===== src/rtl/uart_msg_checker_sat_counter.sv =====
// Saturating up-counter used for the good and bad message tallies.
// Holds at all-ones instead of wrapping.
module sat_counter #(
  parameter int W = 16
) (
  input  logic         clk,
  input  logic         reset,
  input  logic         inc,
  output logic [W-1:0] count
);

  // Count one step per inc pulse, sticking at the maximum value.
  always_ff @(posedge clk) begin
    if (reset) begin
      count <= '0;
    end else if (inc && (count != {W{1'b1}})) begin
      count <= count + 1'b1;
    end
  end

endmodule


===== config.mk =====
export PLATFORM = ihp-sg13g2
export DESIGN_NAME = sat_counter
export DESIGN_NICKNAME = d
export VERILOG_FILES = /design/src/rtl/uart_msg_checker_sat_counter.sv
export SDC_FILE = /design/constraint.sdc
export NUM_CORES = 1
export LEC_CHECK = 0
export ABC_AREA = 0
export ABC_CLOCK_PERIOD_IN_PS = 900
export BUFFER_PORTS_ARGS = -buffer_cell sg13g2_buf_4
export CORE_AREA = 18 18 81 84
export DETAILED_ROUTE_END_ITERATION = 6
export DIE_AREA = 0 0 99 102
export PLACE_DENSITY = 0.61
export SYNTH_ARGS = -nofsm -noshare
export SYNTH_HDL_FRONTEND = slang
export SYNTH_SLANG_ARGS = --single-unit

===== constraint.sdc =====
create_clock -name clk -period 0.9 [get_ports clk]
set_input_delay 0.18 -clock clk [delete_from_list [all_inputs] [get_ports clk]]
set_output_delay 0.18 -clock clk [all_outputs]
set_load 0.05 [all_outputs]

==> results.txt, run 1 <==
----------------------------------------------------
[Status]
  Run status ... finished with violations
  Violated checks ... negative setup slack

[Route]
  Avg Vias per Cell ... 5.28
  Router iterations before antenna repair ... 4
  Drt initial violations ... 34
  Drc violations ... 0
  Per-cell routed wire length ... 19.8 um
  Post-Route WL ... 3380 um
  Total via count after detailed routing ... 903
  Post-route ant nets ... 0

[Setup path]
  Endpoint type of the worst setup path ... flop
  Reg2Reg Setup Slack ... -0.10 ns
  Classification of the worst setup path ... flop to flop
  Chain of cells forming the critical path ... nand4_1, buf_4, nor4_2, buf_2, nand2_2, mux2_1
  Data required time of the critical path ... 0.98 ns
  R2R Path Start ... count[5]
  Worst Reg-to-Reg Cells ... 6
  Endpoint of the lowest-slack register-to-register path ... count[14]
  Launching element type of the critical path ... flop
  Biggest cell delay along the critical path ... 0.19 ns
  Cell with the largest stage delay on the worst path ... dfrbpq_2
  Critical Path Fanout Max ... 4
  Arrival time at the worst endpoint ... 1.08 ns

[Synthesis]
  Yosys top cell by area ... dfrbpq_1
  Portion of the post-synthesis area used by sequential elements ... 0.499
  Ranking of synthesized cells by instance count ... 16 x dfrbpq_1, 12 x a21oi_1, 10 x o21ai_1, 7 x nand3_1
  Synth Flop Type ... dfrbpq_1
  Most repeated cell in the gate-level netlist after synthesis ... dfrbpq_1
  Synth warn ... 1
  Synthesis-stage register bit count ... 16
  Cell types occupying the most area after synthesis ... dfrbpq_1 50%, a21oi_1 6.9%, o21ai_1 5.8%
  Syn_area_per_cell ... 16.4 sq um
  Post-synthesis instance area ... 0.00157 sq mm
  Cell variety after synth ... 24
  Post-synthesis instance total ... 96
  Yosys top cell area share ... 0.499

[Pwr]
  Power density over cell area ... 545 mW/mm^2
  Internal power contribution ... 0.00110 W
  Part of the power in the clock network ... 0.205
  Share of total power in sequential cells ... 0.747
  Net switching power ... 0.000204 W
  Leakage Power ... 114 nW
  Share of total power consumed by net switching ... 0.156
  Worst voltage drop across the vdd grid ... 4.84 mV
  Part of the power in combinational logic ... 0.048

[Cells and area]
  Layout cell share with drive strength beyond 1 ... 0.386
  Ant diodes ... 0
  Layout overhead on the synthesized area ... 52.4%
  Post-layout net count ... 176
  Footprint of the multi-input gates ... 806 sq um
  Leading registers by flop count ... count (16)
  Largest reg by FF count ... count
  Post-route cell area ... 0.00240 sq mm
  Filler cells ... 222
  Max reg flops ... 16
  Register area ... 813 sq um

[Global route]
  Overflow after GRT ... 0
  Metal3 track demand over resource ... 0.0799
  Global-route wire length before repair ... 5440 um
  Total routing usage reported by global routing ... 0.0497
  Layer with the highest usage after global routing ... Metal2
  Vias in the first global route ... 959
  Number of antenna violations at the first check in global routing ... 0
  Pin count of the biggest net entering global routing ... 9
  GR Metal4 Demand/Resource ... 0
  GR Util Metal2 ... 0.123

[Clock network]
  TritonCTS clock tree ... done
  CTS root buffer ... buf_2
  Clock insertion delay at the later pin of the skew report ... 0.19 ns
  Total CTS buffers ... 5
  Deepest level of the CTS H-tree ... 2
  Sink count of the clock tree ... 16
  Maximum clock path buffer count ... 2
  Count of hold-fix buffers inserted at cts ... 0
  Register clock-pin slew on the reported worst setup and hold paths ... 0.05 ns

[Placed design]
  HPWL reported at the end of detailed placement ... 2600 um
  PortBufs ... 18
  Pre-CTS WS ... -0.0930 ns
  Standard cell area after detailed placement ... 0.00223 sq mm
  Global placer's final weighted congestion ... 0.474

[Worst hold path]
  Destination of the worst hold path ... count[15]
  Worst Hold Class ... primary input to flop
  Hold Crit Start ... reset
  Instance count along the most critical hold path ... 2

[STA]
  Max-fanout violation count ... 0
  Slew of the pin with the lowest slew margin ... 0.203 ns
  RSZ-0062 raised after global routing ... yes
  Final count of hold timing violations ... 0
  Period utilisation layout ... 1.11
  Final number of setup-violating endpoints ... 15
  Final slew viol count ... 0
  Achievable clock frequency ... 0.999 GHz
  Post-route worst setup slack ... -0.101 ns
  Clock skew after layout ... 0.00481 ns
  Time the final worst path needs with I/O delays and setup ... 1.00 ns
  Relative slew slack ... 0.919

[Run]
  Total of max-cap violations ... 0

[Die]
  Total core area ... 0.00401 sq mm
  Tapcell count ... 0
  Die Width ... 99 um
  Number of I/O pins ... 19
  Row cnt ... 17
  Initial Utilization ... 0.392
  Die area ... 0.0101 sq mm
  Die extent in y ... 102 um

----------------------------------------------------
-- cells by family after synthesis --
family,Yosys count,share of synthesized area
buf+inv,7,0.0254
flops,16,0.499
other cells,1,0.00462
compound gates,23,0.135
simple gates,46,0.301
mux,3,0.0346
-- worst max path at each step --
stage	slack [ns]	to	start	depth (start not counted)
floorplan	-0.16	count[14]	count[3]	4
global placement	-0.06	count[11]	count[5]	5
detailed placement	-0.09	count[14]	inc	5
CTS	-0.08	count[14]	count[6]	6
global route	-0.16	count[14]	count[5]	6
finish	-0.10	count[14]	count[5]	6
-- through the flow --
stage / utilization / total power (W) / hold slack, ns / std cells / TNS (ns)
floorplan: - / 0.00102 / 0.311 / 111 / -1.53
CTS: 0.585 / 0.00131 / 0.144 / 168 / -0.637
detailed placement: 0.556 / 0.00105 / 0.353 / 161 / -0.675
global route: 0.597 / 0.00135 / 0.143 / 171 / -1.85
finish: 0.597 / 0.00130 / 0.151 / 171 / -0.760
global placement: 0.556 / 0.00105 / 0.346 / 161 / -0.463
-- power groups by stage --
stage,Clock (W),Combinational [W],Sequential (W)
6_report,0.000267,0.0000626,0.000974
5_1_grt,0.000309,0.0000682,0.000973
4_1_cts,0.000276,0.0000613,0.000974
3_5_place_dp,0,0.0000594,0.000989
3_3_place_gp,0,0.0000576,0.000988
2_1_floorplan,0,0.0000194,0.00100
-- worst max-delay path: cells and delay by family (launching register included) --
| kind | cells | cell delay [ns] |
|---|---|---|
| flip-flops | 1 | 0.19 |
| AND/OR/NAND/NOR | 3 | 0.30 |
| buffers and inverters | 2 | 0.25 |
| multiplexers | 1 | 0.14 |
-- cell usage in the layout, fill, tap and decap left out, drive strengths merged --
cell    synthesis  layout
buf             1      61
dfrbpq         16      16
tiehi           1      16
a21oi          12      12
o21ai          10      10
nand3           7       7
inv             6       6
nor2            6       6
nand4           5       5
nand2           5       5
and2            4       4
nor2b           4       4
nor3            4       4
and4            3       3
mux2            3       3
nor4            3       3
and3            2       2
or3             1       1
nand3b          1       1
nand2b          1       1
a21o            1       1
-- cell type report --
type / instances / area share
sequential: 16 / 0.339
multi-input combinational: 72 / 0.336
timing repair buffer: 56 / 0.243
tie: 16 / 0.0485
clock buffer: 5 / 0.0189
inverter: 6 / 0.0136
-- per-layer routing --
layer	vias to the layer above	routed length, um
Metal2	394	1920
Metal3	12	1410
Metal5	-	0
Metal4	0	54
Metal1	497	-
-- what timing repair did --
item	in CTS	in global routing
setup endpoints to repair	14	19
pin swaps	8	10
gates resized for setup	12	4
setup buffers	2	4
No activity file was read; power rests on OpenSTA's default activity.
==> run 2: changes to the inputs <==
ABC_CLOCK_PERIOD_IN_PS = 1100   (was 900)
PLACE_DENSITY = 0.59   (was 0.61)
SKIP_LAST_GASP = 1   (was unset)
clock period = 1.1 ns   (was 0.9 ns; I/O delays follow)
==> results.txt, run 2 (synthesized netlist as in run 1, its figures left out) <==
----------------------------------------------------
[Status]
  Run status ... finished clean (was finished with violations)

[Clock network]
  CTS root buffer ... buf_2 (unchanged)
  Clock insertion delay at the later pin of the skew report ... 0.19 ns (about the same)
  Sink count of the clock tree ... 16 (unchanged)
  TritonCTS clock tree ... done (unchanged)
  Deepest level of the CTS H-tree ... 2 (unchanged)
  Total CTS buffers ... 5 (unchanged)
  Register clock-pin slew on the reported worst setup and hold paths ... 0.05 ns (about the same)
  Maximum clock path buffer count ... 2 (unchanged)

[Route]
  Drc violations ... 0 (unchanged)
  Post-route ant nets ... 0 (unchanged)
  Metal3 WL post-DR ... 1410 um (about the same)
  Avg Vias per Cell ... 5.63 (was 5.28)
  Metal4 wire length ... 35 um (was 54 um)
  Total via count after detailed routing ... 845 (was 903)
  Router iterations before antenna repair ... 4 (unchanged)
  Drt initial violations ... 43 (was 34)
  Per-cell routed wire length ... 20.5 um (was 19.8 um)
  Post-Route WL ... 3070 um (was 3380 um)
  Wire length on Metal2 ... 1630 um (was 1920 um)

[Setup path]
  Cell family with most CP delay ... simple AND/OR/NAND/NOR gates (unchanged)
  Worst Reg-to-Reg Cells ... 6 (unchanged)
  Critical Path Fanout Max ... 5 (was 4)
  Number of gates on the worst path with buffers counted ... 6 (unchanged)
  Data required time of the critical path ... 1.17 ns (was 0.98 ns)
  Crit path capture ... count[12] (was count[14])
  CP startpoint ... count[7] (was count[5])
  Endpoint type of the worst setup path ... flop (unchanged)
  Arrival time at the worst endpoint ... 1.10 ns (was 1.08 ns)
  Classification of the worst setup path ... flop to flop (unchanged)
  R2R Path Start ... count[7] (was count[5])
  Reg2Reg Setup Slack ... 0.07 ns (was -0.10 ns)
  Cell with the largest stage delay on the worst path ... dfrbpq_2 (unchanged)
  Launching element type of the critical path ... flop (unchanged)
  Biggest cell delay along the critical path ... 0.21 ns (was 0.19 ns)
  Endpoint of the lowest-slack register-to-register path ... count[12] (was count[14])
  Chain of cells forming the critical path ... nand4_1, buf_1, nor3_2, buf_1, nand4_1, a21oi_1 (was nand4_1, buf_4, nor4_2, buf_2, nand2_2, mux2_1)
  Buf+Inv Stages, Crit Path ... 2 (unchanged)

[Pwr]
  Internal power contribution ... 0.000915 W (was 0.00110 W)
  Worst voltage drop across the vdd grid ... 3.43 mV (was 4.84 mV)
  Share of total power in sequential cells ... 0.735 (was 0.747)
  Leakage Power ... 126 nW (was 114 nW)
  Pwr Total ... 0.00109 W (was 0.00130 W)
  Part of the power in combinational logic ... 0.039 (was 0.048)
  Power density over cell area ... 505 mW/mm^2 (was 545 mW/mm^2)
  Part of the power in the clock network ... 0.226 (was 0.205)
  Share of total power consumed by net switching ... 0.157 (was 0.156)
  Net switching power ... 0.000170 W (was 0.000204 W)

[Die]
  Die extent in y ... 102 um (unchanged)
  Total core area ... 0.00401 sq mm (unchanged)
  Tapcell count ... 0 (unchanged)
  Initial Utilization ... 0.392 (unchanged)
  Die area ... 0.0101 sq mm (unchanged)
  Die Width ... 99 um (unchanged)
  Row cnt ... 17 (unchanged)
  Number of I/O pins ... 19 (unchanged)

[Cells and area]
  Leading registers by flop count ... count (16) (unchanged)
  Register area ... 807 sq um (was 813 sq um)
  Max reg flops ... 16 (unchanged)
  Filler cells ... 239 (was 222)
  Post-layout net count ... 153 (was 176)
  Commonest cells after routing, fill and taps aside ... 20 x buf_4, 16 x tiehi, 13 x buf_1, 13 x dfrbpq_2, 12 x a21oi_1 (was 27 x buf_1, 20 x buf_4, 16 x dfrbpq_2, 16 x tiehi, 13 x buf_2)
  Ant diodes ... 0 (unchanged)
  Footprint of the multi-input gates ... 744 sq um (was 806 sq um)
  Largest reg by FF count ... count (unchanged)
  Commonest non-fill, non-tap cell in the layout ... buf_4 (was buf_1)
  Layout overhead on the synthesized area ... 36.7% (was 52.4%)
  Layout cell share with drive strength beyond 1 ... 0.307 (was 0.386)

[STA]
  Slew of the pin with the lowest slew margin ... 0.226 ns (was 0.203 ns)
  Max-fanout violation count ... 0 (unchanged)
  Final-layout worst hold slack ... 0.199 ns (was 0.151 ns)
  Time the final worst path needs with I/O delays and setup ... 1.03 ns (was 1.00 ns)
  Final count of hold timing violations ... 0 (unchanged)
  Final number of setup-violating endpoints ... 0 (was 15)
  Final slew viol count ... 0 (unchanged)
  RSZ-0062 raised after global routing ... yes (unchanged)
  Summed negative setup slack over all endpoints ... 0 ns (was -0.760 ns)
  Period utilisation layout ... 0.937 (was 1.11)
  Clock skew after layout ... 0.0102 ns (was 0.00481 ns)
  Achievable clock frequency ... 0.970 GHz (was 0.999 GHz)
  Relative slew slack ... 0.910 (was 0.919)

[Global route]
  Global-route wire length before repair ... 5090 um (was 5440 um)
  Pin count of the biggest net entering global routing ... 9 (unchanged)
  Number of antenna violations at the first check in global routing ... 0 (unchanged)
  Vias in the first global route ... 853 (was 959)
  Total routing usage reported by global routing ... 0.0471 (was 0.0497)
  Overflow after GRT ... 0 (unchanged)

[Worst hold path]
  Instance count along the most critical hold path ... 2 (unchanged)
  Worst Hold Class ... primary input to flop (unchanged)

[Placed design]
  Global placer's final weighted congestion ... 0.474 (about the same)
  HPWL reported at the end of detailed placement ... 2370 um (was 2600 um)
  PortBufs ... 18 (unchanged)

[Run]
  Total of max-cap violations ... 0 (unchanged)

----------------------------------------------------
[run 2: worst min-delay path by stage]
stage / start / endpoint
floorplan: inc / count[0]
global placement: count[7] / count[6]
detailed placement: count[7] / count[6]
CTS: reset / count[7]
global route: reset / count[7]
finish: reset / count[7]
[run 2: layer usage]
metal   up-vias  share of wire  GRT usage
Metal5        -              0          0
Metal3       11           0.46     0.0751
Metal2      384           0.53      0.118
Metal1      450              -          -
Metal4        0          0.011          0
[run 2: power by group through the flow]
stage / Combinational, W / Sequential [W] / Clock (W)
after floorplan: 0.0000159 / 0.000817 / 0
after global placement: 0.0000401 / 0.000809 / 0
after detailed placement: 0.0000406 / 0.000809 / 0
after CTS: 0.0000407 / 0.000797 / 0.000253
after global routing: 0.0000468 / 0.000797 / 0.000284
final: 0.0000418 / 0.000798 / 0.000245
[run 2: repair_timing]
action                                  4_1_cts  5_1_grt
endpoints found under the setup margin        0        8
hold buffers                                  0        0
setup buffers                                 0        2
resized for setup                             0        5
[run 2: metrics by stage]
stage | area [sq um] | instances | setup WS [ns] | utilization
finish | 2150 | 150 | 0.0691 | 0.536
global route | 2150 | 150 | -0.0267 | 0.536
CTS | 2110 | 148 | 0.0294 | 0.527
detailed placement | 2050 | 141 | 0.0432 | 0.512
global placement | 2050 | 141 | 0.0595 | 0.512
floorplan | 1700 | 111 | 0.00710 | -
[run 2: layout make-up]
type / count / area share
Sequential cell: 16 / 0.376
Multi-Input combinational cell: 72 / 0.346
Timing Repair Buffer: 33 / 0.181
Tie cell: 16 / 0.0541
Clock buffer: 7 / 0.0279
Inverter: 6 / 0.0152
==> run 3: changes to the inputs <==
RECOVER_POWER = 100   (was unset)
==> results.txt, run 3 (synthesized netlist as in run 1, its figures left out) <==
----------------------------------------------------
[Setup path]
  Endpoint of the lowest-slack register-to-register path ... count[12] (unchanged)
  Classification of the worst setup path ... flop to flop (unchanged)
  Data required time of the critical path ... 1.17 ns (about the same)
  Number of gates on the worst path with buffers counted ... 6 (unchanged)
  Endpoint type of the worst setup path ... flop (unchanged)
  Arrival time at the worst endpoint ... 1.10 ns (about the same)
  CP startpoint ... count[7] (unchanged)
  Chain of cells forming the critical path ... nand4_1, buf_1, nor3_2, buf_1, nand4_1, a21oi_1 (unchanged)
  Worst Reg-to-Reg Cells ... 6 (unchanged)
  Cell with the largest stage delay on the worst path ... dfrbpq_2 (unchanged)
  Cell family with most CP delay ... simple AND/OR/NAND/NOR gates (unchanged)
  Reg2Reg Setup Slack ... 0.07 ns (about the same)
  Critical Path Fanout Max ... 5 (unchanged)
  Crit path capture ... count[12] (unchanged)
  Buf+Inv Stages, Crit Path ... 2 (unchanged)
  Launching element type of the critical path ... flop (unchanged)
  R2R Path Start ... count[7] (unchanged)
  Biggest cell delay along the critical path ... 0.21 ns (about the same)

[Global route]
  GR Util Metal2 ... 0.118 (unchanged)
  Number of antenna violations at the first check in global routing ... 0 (unchanged)
  Global-route wire length before repair ... 5090 um (unchanged)
  Metal3 track demand over resource ... 0.0751 (unchanged)
  Vias in the first global route ... 853 (unchanged)
  Layer with the highest usage after global routing ... Metal2 (unchanged)
  Total routing usage reported by global routing ... 0.0471 (unchanged)
  GR Metal4 Demand/Resource ... 0 (unchanged)
  Overflow after GRT ... 0 (unchanged)
  Pin count of the biggest net entering global routing ... 9 (unchanged)

[STA]
  Clock skew after layout ... 0.0111 ns (was 0.0102 ns)
  Max-fanout violation count ... 0 (unchanged)
  Final count of hold timing violations ... 0 (unchanged)
  Final slew viol count ... 0 (unchanged)
  Slew of the pin with the lowest slew margin ... 0.231 ns (was 0.226 ns)
  Achievable clock frequency ... 0.971 GHz (was 0.970 GHz)
  Time the final worst path needs with I/O delays and setup ... 1.03 ns (about the same)
  Summed negative setup slack over all endpoints ... 0 ns (unchanged)
  Final-layout worst hold slack ... 0.201 ns (was 0.199 ns)
  Final number of setup-violating endpoints ... 0 (unchanged)
  Period utilisation layout ... 0.936 (was 0.937)
  Relative slew slack ... 0.908 (was 0.910)
  RSZ-0062 raised after global routing ... yes (unchanged)

[Die]
  Total core area ... 0.00401 sq mm (unchanged)
  Die extent in y ... 102 um (unchanged)
  Number of I/O pins ... 19 (unchanged)
  Die area ... 0.0101 sq mm (unchanged)
  Initial Utilization ... 0.392 (unchanged)
  Die Width ... 99 um (unchanged)
  Row cnt ... 17 (unchanged)
  Tapcell count ... 0 (unchanged)

[Clock network]
  Deepest level of the CTS H-tree ... 2 (unchanged)
  Sink count of the clock tree ... 16 (unchanged)
  Clock insertion delay at the later pin of the skew report ... 0.19 ns (about the same)
  Maximum clock path buffer count ... 2 (unchanged)
  Register clock-pin slew on the reported worst setup and hold paths ... 0.05 ns (about the same)
  CTS root buffer ... buf_2 (unchanged)
  Total CTS buffers ... 5 (unchanged)
  TritonCTS clock tree ... done (unchanged)

[Placed design]
  Standard cell area after detailed placement ... 0.00205 sq mm (unchanged)
  PortBufs ... 18 (unchanged)
  HPWL reported at the end of detailed placement ... 2370 um (unchanged)
  Global placer's final weighted congestion ... 0.474 (unchanged)

[Route]
  Per-cell routed wire length ... 20.6 um (was 20.5 um)
  Post-route ant nets ... 0 (unchanged)
  Post-Route WL ... 3090 um (was 3070 um)
  Avg Vias per Cell ... 5.64 (was 5.63)
  Drc violations ... 0 (unchanged)
  Router iterations before antenna repair ... 5 (was 4)
  Drt initial violations ... 41 (was 43)
  Total via count after detailed routing ... 846 (was 845)

[Pwr]
  Pwr Total ... 0.00108 W (was 0.00109 W)
  Power density over cell area ... 527 mW/mm^2 (was 505 mW/mm^2)
  Worst voltage drop across the vdd grid ... 3.46 mV (was 3.43 mV)
  Leakage Power ... 128 nW (was 126 nW)

[Cells and area]
  Leading registers by flop count ... count (16) (unchanged)
  Max reg flops ... 16 (unchanged)
  Post-route cell area ... 0.00205 sq mm (was 0.00215 sq mm)
  Post-layout net count ... 153 (unchanged)
  Ant diodes ... 0 (unchanged)
  Commonest non-fill, non-tap cell in the layout ... buf_1 (was buf_4)
  Layout cell share with drive strength beyond 1 ... 0.220 (was 0.307)
  Filler cells ... 252 (was 239)
  Largest reg by FF count ... count (unchanged)
  Commonest cells after routing, fill and taps aside ... 25 x buf_1, 16 x tiehi, 12 x a21oi_1, 12 x dfrbpq_2, 10 x o21ai_1 (was 20 x buf_4, 16 x tiehi, 13 x buf_1, 13 x dfrbpq_2, 12 x a21oi_1)
  Layout overhead on the synthesized area ... 30.7% (was 36.7%)

[Worst hold path]
  Worst Hold Class ... primary input to flop (unchanged)

[Status]
  Run status ... finished clean (unchanged)

[Run]
  Total of max-cap violations ... 0 (unchanged)

----------------------------------------------------
run 3: changes by cell type in the layout (fill, tap and decap cells not counted):
cell and change:
buf_4 -13, buf_2 +1, buf_1 +12, dfrbpq_1 +1, dfrbpq_2 -1
run 3: where the power goes:
| part | total, W | internal (W) | switching (W) |
|---|---|---|---|
| combinational | 0.0000399 | 0.0000107 | 0.0000292 |
| clock | 0.000244 | 0.000110 | 0.000134 |
| sequential | 0.000797 | 0.000792 | 0.00000552 |
| total | 0.00108 | 0.000913 | 0.000169 |
run 3: repair_timing:
| action | 4_1_cts | 5_1_grt |
|---|---|---|
| hold buffers | 0 | 0 |
| setup buffers | 0 | 2 |
| setup endpoints to repair | 0 | 8 |
| gates resized for setup | 0 | 5 |
run 3: layout make-up:
type                    count  area, sq um  area share
clock buffers               7         59.9      0.0292
inverters                   6         32.7      0.0159
tie cells                  16          116      0.0565
flip-flops and latches     16          806       0.392
multi-input cells          72          744       0.362
repair buffers             33          296       0.144
run 3: worst min-delay path by stage:
stage | start | to | cells past startpoint
2_1_floorplan | inc | count[0] | 2
3_3_place_gp | count[7] | count[6] | 2
3_5_place_dp | count[7] | count[6] | 2
4_1_cts | reset | count[7] | 2
5_1_grt | reset | count[7] | 2
6_report | reset | count[7] | 2
run 3: metrics by stage:
| step | utilization | std cells | setup WS (ns) |
|---|---|---|---|
| detailed placement | 0.512 | 141 | 0.0432 |
| floorplan | - | 111 | 0.00710 |
| finish | 0.512 | 150 | 0.0705 |
| CTS | 0.527 | 148 | 0.0294 |
| global placement | 0.512 | 141 | 0.0595 |
| global route | 0.512 | 150 | -0.0379 |
run 3: layer usage:
metal | wire length, um | share of wire
Metal5 | 0 | 0
Metal4 | 37 | 0.012
Metal3 | 1390 | 0.45
Metal2 | 1670 | 0.54
